--- src/rtl/la_pkg.sv ---
// Shared definitions for the logic-analysis capture path: frame bytes,
// datapath widths and frame packer state encodings.
package la_pkg;

  localparam int unsigned WORD_W = 64;
  localparam int unsigned BYTE_W = 8;
  localparam int unsigned CNT_W  = 16;

  localparam logic [BYTE_W-1:0] HDR_BYTE_DEF = 8'hA5;
  localparam logic [BYTE_W-1:0] TRL_BYTE_DEF = 8'h5A;

  typedef logic [2:0] state_t;

  localparam state_t ST_IDLE  = 3'd0;
  localparam state_t ST_HDR   = 3'd1;
  localparam state_t ST_RD    = 3'd2;
  localparam state_t ST_LAT   = 3'd3;
  localparam state_t ST_BYTES = 3'd4;
  localparam state_t ST_TRL   = 3'd5;
  localparam state_t ST_CNT_H = 3'd6;
  localparam state_t ST_CNT_L = 3'd7;

endpackage

--- src/rtl/la_byte_serializer.sv ---
// Holds one FIFO word and the registered tx byte/valid pair; the frame
// packer either loads a word, steps to the next byte, or presents a fixed byte.
module la_byte_serializer
  import la_pkg::*;
(
  input  logic              clk,
  input  logic              rst,
  input  logic              load,
  input  logic [WORD_W-1:0] load_data,
  input  logic              shift,
  input  logic              put,
  input  logic [BYTE_W-1:0] put_byte,
  input  logic              drop,
  output logic [BYTE_W-1:0] tx_data,
  output logic              tx_valid,
  output logic              last_c
);

  logic [WORD_W-1:0] shreg;
  logic [2:0]        idx;
  logic [2:0]        idx_dec;

  assign idx_dec = idx - 3'd1;
  assign last_c  = (idx == 3'd0);

  // Priority load > shift > put > drop; only one is raised per cycle anyway.
  always_ff @(posedge clk or posedge rst) begin
    if (rst) begin
      shreg    <= '0;
      idx      <= '0;
      tx_data  <= '0;
      tx_valid <= 1'b0;
    end else if (load) begin
      shreg    <= load_data;
      idx      <= 3'd7;
      tx_data  <= load_data[WORD_W-1 -: BYTE_W];
      tx_valid <= 1'b1;
    end else if (shift) begin
      idx      <= idx_dec;
      tx_data  <= shreg[{idx_dec, 3'b000} +: BYTE_W];
    end else if (put) begin
      tx_data  <= put_byte;
      tx_valid <= 1'b1;
    end else if (drop) begin
      tx_valid <= 1'b0;
    end
  end

endmodule

--- src/rtl/la_frame_packer.sv ---
// Drains the 64-bit sample FIFO into a framed byte stream:
// header, payload (MSB byte first), trailer, 16-bit word count.
module la_frame_packer
  import la_pkg::*;
#(
  parameter logic [7:0]  HDR_BYTE   = HDR_BYTE_DEF,
  parameter logic [7:0]  TRL_BYTE   = TRL_BYTE_DEF,
  parameter int unsigned DONE_GUARD = 4
) (
  input  logic              clk,
  input  logic              rst,
  input  logic              fifo_empty,
  output logic              fifo_rd_en,
  input  logic [WORD_W-1:0] fifo_rdata,
  input  logic              capture_done,
  output logic [BYTE_W-1:0] tx_data,
  output logic              tx_valid,
  input  logic              tx_ready,
  output logic              busy,
  output logic [CNT_W-1:0]  word_count
);

  localparam int unsigned GUARD_W = 8;

  state_t             state;
  state_t             state_next;
  logic               done_pend;
  logic [GUARD_W-1:0] guard;
  logic               accept;
  logic               drained;
  logic               load;
  logic               shift;
  logic               put;
  logic [BYTE_W-1:0]  put_byte;
  logic               drop;
  logic               clr_cnt;
  logic               inc_cnt;
  logic               last_c;

  assign accept     = tx_valid && tx_ready;
  assign drained    = done_pend && (guard == '0) && fifo_empty;
  // Read strobe is decoded so the word lands exactly in LAT.
  assign fifo_rd_en = (state == ST_RD) && !fifo_empty;

  always_comb begin
    state_next = state;
    load       = 1'b0;
    shift      = 1'b0;
    put        = 1'b0;
    put_byte   = '0;
    drop       = 1'b0;
    clr_cnt    = 1'b0;
    inc_cnt    = 1'b0;
    case (state)
      ST_IDLE: begin
        if (!fifo_empty || drained) begin
          state_next = ST_HDR;
          clr_cnt    = 1'b1;
          put        = 1'b1;
          put_byte   = HDR_BYTE;
        end
      end
      ST_HDR: begin
        if (accept) begin
          if (drained) begin
            state_next = ST_TRL;
            put        = 1'b1;
            put_byte   = TRL_BYTE;
          end else begin
            state_next = ST_RD;
            drop       = 1'b1;
          end
        end
      end
      ST_RD: begin
        if (!fifo_empty) begin
          state_next = ST_LAT;
        end else if (drained) begin
          state_next = ST_TRL;
          put        = 1'b1;
          put_byte   = TRL_BYTE;
        end
      end
      ST_LAT: begin
        state_next = ST_BYTES;
        load       = 1'b1;
        inc_cnt    = 1'b1;
      end
      ST_BYTES: begin
        if (accept) begin
          if (last_c) begin
            state_next = ST_RD;
            drop       = 1'b1;
          end else begin
            shift = 1'b1;
          end
        end
      end
      ST_TRL: begin
        if (accept) begin
          state_next = ST_CNT_H;
          put        = 1'b1;
          put_byte   = word_count[15:8];
        end
      end
      ST_CNT_H: begin
        if (accept) begin
          state_next = ST_CNT_L;
          put        = 1'b1;
          put_byte   = word_count[7:0];
        end
      end
      ST_CNT_L: begin
        if (accept) begin
          state_next = ST_IDLE;
          drop       = 1'b1;
        end
      end
      default: state_next = ST_IDLE;
    endcase
  end

  // A capture_done coinciding with TRL entry stays pending for the next frame.
  always_ff @(posedge clk or posedge rst) begin
    if (rst) begin
      state      <= ST_IDLE;
      done_pend  <= 1'b0;
      guard      <= '0;
      word_count <= '0;
      busy       <= 1'b0;
    end else begin
      state <= state_next;
      busy  <= (state_next != ST_IDLE);
      if (capture_done) begin
        done_pend <= 1'b1;
      end else if ((state_next == ST_TRL) && (state != ST_TRL)) begin
        done_pend <= 1'b0;
      end
      if (capture_done) begin
        guard <= GUARD_W'(DONE_GUARD);
      end else if (guard != '0) begin
        guard <= guard - GUARD_W'(1);
      end
      if (clr_cnt) begin
        word_count <= '0;
      end else if (inc_cnt && (word_count != '1)) begin
        word_count <= word_count + CNT_W'(1);
      end
    end
  end

  la_byte_serializer u_ser (
    .clk       (clk),
    .rst       (rst),
    .load      (load),
    .load_data (fifo_rdata),
    .shift     (shift),
    .put       (put),
    .put_byte  (put_byte),
    .drop      (drop),
    .tx_data   (tx_data),
    .tx_valid  (tx_valid),
    .last_c    (last_c)
  );

endmodule

--- config.mk ---
export PLATFORM = asap7
export DESIGN_NAME = la_frame_packer
export DESIGN_NICKNAME = d
export VERILOG_FILES = /design/src/rtl/la_pkg.sv /design/src/rtl/la_byte_serializer.sv /design/src/rtl/la_frame_packer.sv
export SDC_FILE = /design/constraint.sdc
export NUM_CORES = 1
export LEC_CHECK = 0
export BUFFER_PORTS_ARGS = -buffer_cell BUFx2_ASAP7_75t_R
export CAP_MARGIN = 20
export CELL_PAD_IN_SITES_DETAIL_PLACEMENT = 1
export CELL_PAD_IN_SITES_GLOBAL_PLACEMENT = 1
export CORE_UTILIZATION = 35
export CORNER = BC
export CTS_CLUSTER_SIZE = 40
export DETAILED_ROUTE_END_ITERATION = 10
export PLACE_DENSITY_LB_ADDON = 0.08
export SYNTH_ARGS = -nofsm -noshare
export SYNTH_HDL_FRONTEND = slang
export SYNTH_SLANG_ARGS = --single-unit
--- constraint.sdc ---
# times in ps, capacitances in fF
create_clock -name clk -period 288 [get_ports clk]
set_clock_uncertainty 5 [all_clocks]
set_input_delay 43.2 -clock clk [delete_from_list [all_inputs] [get_ports clk]]
set_output_delay 43.2 -clock clk [all_outputs]
set_load 0.5 [all_outputs]
==> summary.txt, run 1 <==
Number of port buffers: 95
#FFs+latches synth: 105
Routed WL per cell: 2.18 um
Sequential share of the synthesized area: 0.458
Max FO, Critical Path: 22
Clock transition at the registers of the reported paths: 22 ps
Sequential Power Share: 0.373
Syn avg cell area: 0.141 um^2
DR WL M4: 107 um
Worst path arrival time: 296 ps
Iter 0 DRT Violations: 136
CP Buf/Inv Count: 0
Slowest-stage cell, CP: DFFASRHQNx1
Nets: 921
Detail Route Antenna Nets: 0
Post-Syn Instances: 617
Cell taking the most area after synthesis: DFFASRHQNx1
Hpwl dp: 1.52 mm
PostCTS Resize Cnt: 0
Grt ovf: 0
Yosys cell types: 34
Drt total wl: 2.12 mm
Clock Latency Late Sink: 51 ps
Post-synth ARST share: 1.00
Critical-path cell list: AND4x1 > AND3x1 > OA211x2 > NOR3x1 > OA31x2
CTS Root Cell: BUFx4
First-pass DRT Iterations: 4
CP startpoint kind: register
Post-synth top cells: DFFASRHQNx1, OA21x2, INVx1, NAND2x1, AO21x1
Fraction of layout cells with a size suffix above 1: 0.373
Achievable Freq: 3.77 GHz
Starting density of the core: 0.353
Largest net degree at the start of global routing: 95
Worst ir drop on vdd: 6.80 mV
Comb pwr share: 0.518
H-tree depth reported by CTS: 3
Final hold violation count: 0
Hold Crit Start: fifo_rdata[61]
Top-count cell post-synth: DFFASRHQNx1
Core Region: 246 um^2
Top cell type's share of synthesized area: 0.458
Final-report setup violation count: 0
Area grow syn2layout: 21.5%
Worst EP required: 319 ps
Final Max Tran Viols: 0
Routed vias: 6,616
Hold Path Depth: 2
GRT Total Usage: 0.0804
Top FF cell, synth: DFFASRHQNx1
Delay-heaviest family, CP: simple AND/OR/NAND/NOR gates
Wire length on M3: 1.05 mm
PD cells: 25,600 nW/um^2
Number of global-route vias before repair: 6,397
DIE WIDTH: 17.8 um
TritonCTS clock tree: built
Crit path kind: reg -> reg
ANT cells: 0
Switching share of power: 0.363
Reg2Reg Setup Slack: 23 ps
Synthesized area: 87.0 um^2
Share of total power in the clock network: 0.109
RSZ-0062 raised after global routing: no
Placed cells: 898
Top cells by area, synth: DFFASRHQNx1, OA21x2, NAND2x1
Residual DRC: 0
Sum of routed wire segments on M2: 912 um
First-pass GRT wire length: 3.29 mm
Via/cell ratio: 6.81
FP Rows: 58
Non-Filler Instances: 972
YS warnings: 1
DIE HEIGHT: 17.8 um
Max Cap Viol: 0
Sw Pwr: 0.000983 W
Hold EP: u_ser.shreg[61]
Tmin final: 265 ps
R2r endpoint: u_ser.tx_data[7]
HP Class: in -> reg
Clock sink total: 105
Slowest stage delay, CP: 59 ps
Worst reg-to-reg path cell count: 5
CTS Buf Count: 9
Area of the die: 316 um^2
RR Startpoint: guard[0]
Worst-margin pin slew: 127 ps
Cell internal pwr: 0.00172 W
Leakage: 52.2 nW
Kind of end point of the critical path: register
Routability Congestion: 0.611
Status: finished clean
Final TNS setup: 0 ps
Rel. slew slack: 0.604
I/O pin count: 96
Final Cycle Share: 0.921
CTS max path bufs: 2
-- power groups by stage --
stage                     clock, W  sequential [W]  combinational [W]
after global placement           0         0.00103            0.00137
after global routing      0.000316         0.00102            0.00147
after floorplan                  0        0.000998            0.00124
after CTS                 0.000303         0.00101            0.00141
final                     0.000295         0.00101            0.00140
after detailed placement         0         0.00103            0.00138
-- what timing repair did --
| action | CTS | global route |
|---|---|---|
| setup buffers | 0 | 0 |
| hold buffers | 57 | 2 |
| hold endpoints to repair | 58 | 2 |
-- worst max-delay path by stage --
stage	start	endpoint	slack [ps]	depth (start not counted)
2_1_floorplan	rst	busy	47	1
3_3_place_gp	guard[0]	u_ser.tx_data[5]	35	5
3_5_place_dp	guard[0]	u_ser.tx_data[7]	29	5
4_1_cts	guard[0]	u_ser.tx_data[7]	24	5
5_1_grt	guard[0]	u_ser.tx_data[7]	16	5
6_report	guard[0]	u_ser.tx_data[7]	23	5
-- flip-flops by register name (all words and copies together) (netlist names), 3 cells and up --
| name | count |
|---|---|
| u_ser.tx_data | 8 |
| u_ser.shreg | 64 |
| guard | 8 |
| u_ser.idx | 3 |
| state | 3 |
| word_count | 16 |
-- per-layer routing --
metal  GRT usage  vias up  part of all wire
M1             -     2497                 -
M2         0.193     3780              0.43
M3         0.164      270              0.49
M4        0.0163       69             0.050
M5        0.0200        0             0.025
M6             0        0                 0
M7             0        -                 0
-- placed cells by master (no fill, tap or decap), types with 4 or more instances in the layout --
cell         synthesis  final
BUFx2               35    154
DFFASRHQNx1        105    105
TIEHIx1              1    105
OA21x2              71     71
INVx1               69     68
NAND2x1             69     68
AO21x1              58     58
OA211x2             36     36
OR3x1               31     31
NOR2x1              24     24
AND3x1              17     17
OR4x1               16     16
AND2x2              10     10
BUFx4                0      9
AO32x1               8      8
OA31x2               8      8
AND4x1               7      7
XNOR2x2              6      6
BUFx3                7      6
AO221x1              5      5
OAI21x1              5      5
INVx3                0      5
OR5x1                4      4
-- metrics by stage --
step	util	power [W]	instance area (um^2)	worst slack, ps	hold slack (ps)
2_1_floorplan	-	0.00224	91.5	46.5	32.2
3_3_place_gp	0.406	0.00240	99.9	34.6	34.2
3_5_place_dp	0.406	0.00241	99.9	29.3	33.7
4_1_cts	0.429	0.00272	106	24.0	1.27
5_1_grt	0.429	0.00281	106	15.7	0.343
6_report	0.429	0.00271	106	22.8	3.29
-- layout make-up --
cell class | instances | area, um^2
fill | 1610 | 140
multi-input combinational | 398 | 40.7
sequential | 105 | 39.8
timing repair buffer | 164 | 12.6
tie | 105 | 4.59
tap | 116 | 3.38
inverter | 69 | 3.03
clock buffer | 10 | 1.15
clock inverter | 5 | 0.365
-- cells by family after synthesis --
group,after synthesis,share of synthesized area
AOI/OAI and AO/OA,200,0.251
and+or+nand+nor,189,0.200
buffers and inverters,113,0.0744
DFF,105,0.458
xor gates and xnor gates,9,0.0168
other,1,0.000503
(Power assumes the default switching activity.)
==> inputs of run 2 (changes only) <==
- CORE_MARGIN: default -> 1.2
- GPL_ROUTABILITY_DRIVEN: default -> 0
==> summary.txt, run 2 (synthesized netlist as in run 1, its figures left out) <==
Commonest cells after routing, fill and taps aside: BUFx2, DFFASRHQNx1, TIEHIx1
Iter 0 DRT Violations: 123 (-9.6%)
Most common library cell in the layout ignoring fill and taps: BUFx2
PD cells: 25,700 nW/um^2 (+0.38%)
Starting density of the core: 0.360 (+0.00620)
Number of global-route vias before repair: 6,479 (+1.3%)
ANT cells: 0 (unchanged)
Hpwl dp: 1.56 mm (+2.8%)
Final Cell Area: 106 um^2 (+0.63%)
Worst reg-to-reg path cell count: 5 (unchanged)
DIE HEIGHT: 18.2 um (+2.3%)
CP Launch Point: guard[0]
Clock transition at the registers of the reported paths: 25 ps (+3 ps)
Clock sink total: 105 (unchanged)
CTS max path bufs: 2 (unchanged)
Nets: 930 (+0.98%)
Most flop-heavy register: u_ser.shreg
Worst path arrival time: 299 ps (+2 ps)
Worst EP required: 320 ps (about the same)
R2r endpoint: u_ser.tx_data[5]
First-pass GRT wire length: 3.33 mm (+1.3%)
Top Registers: u_ser.shreg: 64 flops, word_count: 16 flops
Leakage: 52.3 nW (+0.28%)
Hold Path Depth: 2 (unchanged)
Crit path kind: reg -> reg
Final Cycle Share: 0.925 (+0.00421)
Status: finished clean
Routed WL per cell: 2.18 um (-0.11%)
CP startpoint kind: register
CP endpoint: u_ser.tx_data[5]
FF+latch area: 39.8 um^2 (unchanged)
Clock Latency Late Sink: 52 ps (about the same)
Fraction of layout cells with a size suffix above 1: 0.380 (+0.00724)
CTS Root Cell: BUFx4
Final setup margin: 21.6 ps (-1.21 ps)
Detail Route Antenna Nets: 0 (unchanged)
Grt ovf: 0 (unchanged)
DIE WIDTH: 18.2 um (+2.3%)
RR Startpoint: guard[0]
Kind of end point of the critical path: register
CTS Buf Count: 9 (unchanged)
Worst-margin pin slew: 209 ps (+82.5 ps)
Largest net degree at the start of global routing: 78 (-18%)
Final-report setup violation count: 0 (unchanged)
Max FFs per register: 64 (unchanged)
FP Rows: 57 (-1.7%)
Final TNS setup: 0 ps (unchanged)
Final Max Tran Viols: 0 (unchanged)
Placed cell areas: 99.7 um^2 (-0.12%)
Critical-path cell list: AND4x1 > AND3x1 > OA211x2 > NOR3x1 > OA31x2
PostCTS Resize Cnt: 0 (unchanged)
First-pass DRT Iterations: 4 (unchanged)
Residual DRC: 0 (unchanged)
H-tree depth reported by CTS: 3 (unchanged)
Area of the die: 330 um^2 (+4.6%)
Area grow syn2layout: 22.3%
Reg2Reg Setup Slack: 22 ps (about the same)
Multi-input gate area: 40.7 um^2 (unchanged)
GRT Total Usage: 0.0788 (-0.00161)
Max Cap Viol: 0 (unchanged)
Achievable Freq: 3.75 GHz (-0.46%)
Slowest stage delay, CP: 60 ps (about the same)
Fill cells: 1,594 (-0.99%)
Max FO, Critical Path: 22 (unchanged)
I/O pin count: 96 (unchanged)
Place WS: 29.5 ps (+0.260 ps)
TritonCTS clock tree: built
Routed vias: 6,752 (+2.1%)
Number of port buffers: 95 (unchanged)
Slowest-stage cell, CP: DFFASRHQNx1
Drt total wl: 2.14 mm (+0.71%)
Final hold violation count: 0 (unchanged)
Via/cell ratio: 6.89 (+1.2%)
Worst ir drop on vdd: 7.39 mV (+8.7%)
Tmin final: 266 ps (+1.21 ps)
HP Class: in -> reg
RSZ-0062 raised after global routing: no
Core Region: 242 um^2 (-1.7%)
Rel. slew slack: 0.346 (-0.258)
[run 2: final cells by class]
class	instances	share of cell area
multi-input cells	398	0.383
repair buffers	173	0.124
clock inverters	5	0.00439
inverters	69	0.0285
flip-flops and latches	105	0.374
tie cells	105	0.0432
well taps	114	0.0313
clock buffers	11	0.0110
[run 2: routing by layer]
metal  track usage  wire (um)
M2           0.186        894
M3           0.162       1060
M4          0.0187        122
M5          0.0177         57
M6               0          0
M7               0          0
[run 2: through the flow]
| stage | util | hold slack [ps] | instances | total power (W) |
|---|---|---|---|---|
| after floorplan | - | 32.2 | 721 | 0.00224 |
| after global placement | 0.412 | 34.5 | 898 | 0.00239 |
| after detailed placement | 0.412 | 33.7 | 898 | 0.00241 |
| after CTS | 0.436 | 0.423 | 971 | 0.00273 |
| after global routing | 0.440 | 0.859 | 980 | 0.00284 |
| final | 0.440 | 3.57 | 980 | 0.00273 |
[run 2: worst max-delay path, delay by kind of cell, from the launching register on]
family / cells / cell delay [ps]
compound gates: 2 / 82
flops: 1 / 60
simple gates: 3 / 98
[run 2: power breakdown]
| part | internal [W] | switching, W |
|---|---|---|
| logic | 0.000775 | 0.000652 |
| clock network | 0.000108 | 0.000202 |
| registers | 0.000850 | 0.000145 |
[run 2: how the worst min path moves through the flow]
stage / slack (ps) / end / start
floorplan: 32 / done_pend / done_pend
global placement: 35 / done_pend / done_pend
detailed placement: 34 / done_pend / done_pend
CTS: 0.4 / u_ser.shreg[61] / fifo_rdata[61]
global route: 0.9 / u_ser.shreg[63] / fifo_rdata[63]
finish: 4 / u_ser.shreg[63] / fifo_rdata[63]
[run 2: timing repair]
item,CTS,global route
hold endpoints to repair,58,6
hold buffers,57,6
setup buffers,0,3
endpoints found under the setup margin,0,10
==> inputs of run 3 (changes only) <==
- CTS_BUF_LIST: default -> BUFx8_ASAP7_75t_R
- RECOVER_POWER: default -> 25
- clock period: 288 -> 340 ps (I/O delays scaled with it)
==> summary.txt, run 3 (synthesized netlist as in run 1, its figures left out) <==
H-tree depth reported by CTS: 3 (unchanged)
TritonCTS clock tree: built
Rel. slew slack: -0.103 (-0.449)
FP Rows: 57 (unchanged)
Clock sink total: 105 (unchanged)
Final TNS setup: 0 ps (unchanged)
Grt ovf: 0 (unchanged)
GRT Total Usage: 0.0775 (-0.00124)
CTS Buf Count: 9 (unchanged)
CP startpoint kind: register
Largest net degree at the start of global routing: 82 (+5.1%)
Iter 0 DRT Violations: 142 (+15%)
Number of global-route vias before repair: 6,133 (-5.3%)
Reg2Reg Setup Slack: 59 ps (+37 ps)
Max FFs per register: 64 (unchanged)
Starting density of the core: 0.360 (unchanged)
CP Buf/Inv Count: 0 (unchanged)
WHS: 11.8 ps (+8.23 ps)
M4 Usage GRT: 0.0166 (-0.00203)
DIE WIDTH: 18.2 um (unchanged)
Via/cell ratio: 7.06 (+2.5%)
Critical-path cell list: AND2x2 > AND5x1 > AO221x1 > NOR3x1 > OA31x2
DR WL M4: 114 um (-6.6%)
Tmin final: 281 ps (+15.0 ps)
Worst path arrival time: 305 ps (+6 ps)
Core Region: 242 um^2 (unchanged)
Sequential Power Share: 0.368 (+0.004)
Worst ir drop on vdd: 5.73 mV (-22%)
Slowest stage delay, CP: 69 ps (+10 ps)
R2r endpoint: u_ser.tx_data[7]
M3 Usage GRT: 0.154 (-0.00751)
Cell internal pwr: 0.00148 W (-14%)
Sum of routed wire segments on M2: 887 um (-0.78%)
PostCTS Resize Cnt: 0 (unchanged)
Area of the die: 330 um^2 (unchanged)
Detail Route Antenna Nets: 0 (unchanged)
Worst reg-to-reg path cell count: 5 (unchanged)
Top Registers: u_ser.shreg: 64 flops, word_count: 16 flops
Hold Crit Start: capture_done
Worst EP required: 364 ps (+43 ps)
Crit path kind: reg -> reg
Kind of end point of the critical path: register
DIE HEIGHT: 18.2 um (unchanged)
Commonest cells after routing, fill and taps aside: DFFASRHQNx1, TIEHIx1, BUFx2
I/O pin count: 96 (unchanged)
Sw Pwr: 0.000845 W (-15%)
Failing checks: max-slew violations
Leakage: 49.0 nW (-6.2%)
RR Startpoint: state[0]
First-pass GRT wire length: 3.24 mm (-2.6%)
Hpwl dp: 1.53 mm (-1.9%)
CTS Hold Bufs: 0 (-100%)
Nets: 859 (-7.6%)
RSZ-0062 raised after global routing: no
First-pass DRT Iterations: 4 (unchanged)
Most flop-heavy register: u_ser.shreg
Residual DRC: 0 (unchanged)
Comb pwr share: 0.501 (-0.021)
Final hold violation count: 0 (unchanged)
Fraction of layout cells with a size suffix above 1: 0.322 (-0.0579)
Share of total power in the clock network: 0.131 (+0.017)
Hold EP: guard[7]
Final-report setup violation count: 0 (unchanged)
Wire length on M3: 1.02 mm (-3.7%)
Worst-margin pin slew: 353 ps (+144 ps)
Area grow syn2layout: 16.4%
Clock Latency Late Sink: 44 ps (-8 ps)
Max FO, Critical Path: 12 (-45%)
ANT cells: 0 (unchanged)
Drt total wl: 2.10 mm (-1.6%)
M2 usage in global routing: 0.185 (-0.000982)
Slowest-stage cell, CP: DFFASRHQNx1
Status: finished, violations left
CTS max path bufs: 2 (unchanged)
Final Max Tran Viols: 41 (+41)
Achievable Freq: 3.55 GHz (-5.3%)
Number of port buffers: 95 (unchanged)
Routed WL per cell: 2.31 um (+6.1%)
CTS Root Cell: BUFx8
Switching share of power: 0.363 (-0.00279)
Final Cycle Share: 0.828 (-0.0974)
Routed vias: 6,421 (-4.9%)
Max Cap Viol: 0 (unchanged)
Hold Path Depth: 2 (unchanged)
PD cells: 23,000 nW/um^2 (-11%)
GR peak layer: M2
Post-CTS setup buffer count: 0 (unchanged)
HP Class: in -> reg
Clock transition at the registers of the reported paths: 16 ps (-9 ps)
Delay-heaviest family, CP: simple AND/OR/NAND/NOR gates
run 3: per-layer routing:
layer,vias to the layer above,share of wire
M3,269,0.49
M1,2376,-
M4,68,0.054
M7,-,0
M5,0,0.037
M2,3708,0.42
M6,0,0
run 3: power by group through the flow:
stage / registers [W] / logic (W) / clock network (W)
6_report: 0.000857 / 0.00117 / 0.000306
5_1_grt: 0.000867 / 0.00123 / 0.000325
4_1_cts: 0.000857 / 0.00118 / 0.000311
3_5_place_dp: 0.000868 / 0.00117 / 0
3_3_place_gp: 0.000865 / 0.00116 / 0
2_1_floorplan: 0.000845 / 0.00105 / 0
run 3: cell type report:
type	count	area, um^2
Clock buffer	9	1.57
Clock inverter	7	0.569
Fill cell	1550	141
Inverter	69	3.02
Multi-Input combinational cell	398	40.7
Sequential cell	105	39.8
Tap cell	114	3.32
Tie cell	105	4.59
Timing Repair Buffer	102	7.64
run 3: through the flow:
step           cells  setup WS (ps)  power (W)  instance area, um^2   util
2_1_floorplan    721           90.7    0.00189                 91.5      -
3_3_place_gp     893           73.5    0.00203                 99.2  0.410
3_5_place_dp     893           66.6    0.00204                 99.2  0.410
4_1_cts          909           62.9    0.00234                  101  0.419
5_1_grt          909           52.5    0.00242                  101  0.419
6_report         909           58.6    0.00233                  101  0.419
run 3: worst max path at each step:
stage          startpoint          endpoint  slack (ps)  cells past startpoint
4_1_cts          state[0]  u_ser.tx_data[2]          63                      5
3_5_place_dp     state[0]  u_ser.tx_data[2]          67                      5
5_1_grt          state[0]  u_ser.tx_data[2]          52                      5
3_3_place_gp     state[0]  u_ser.tx_data[0]          73                      5
6_report         state[0]  u_ser.tx_data[7]          59                      5
2_1_floorplan         rst              busy          91                      1
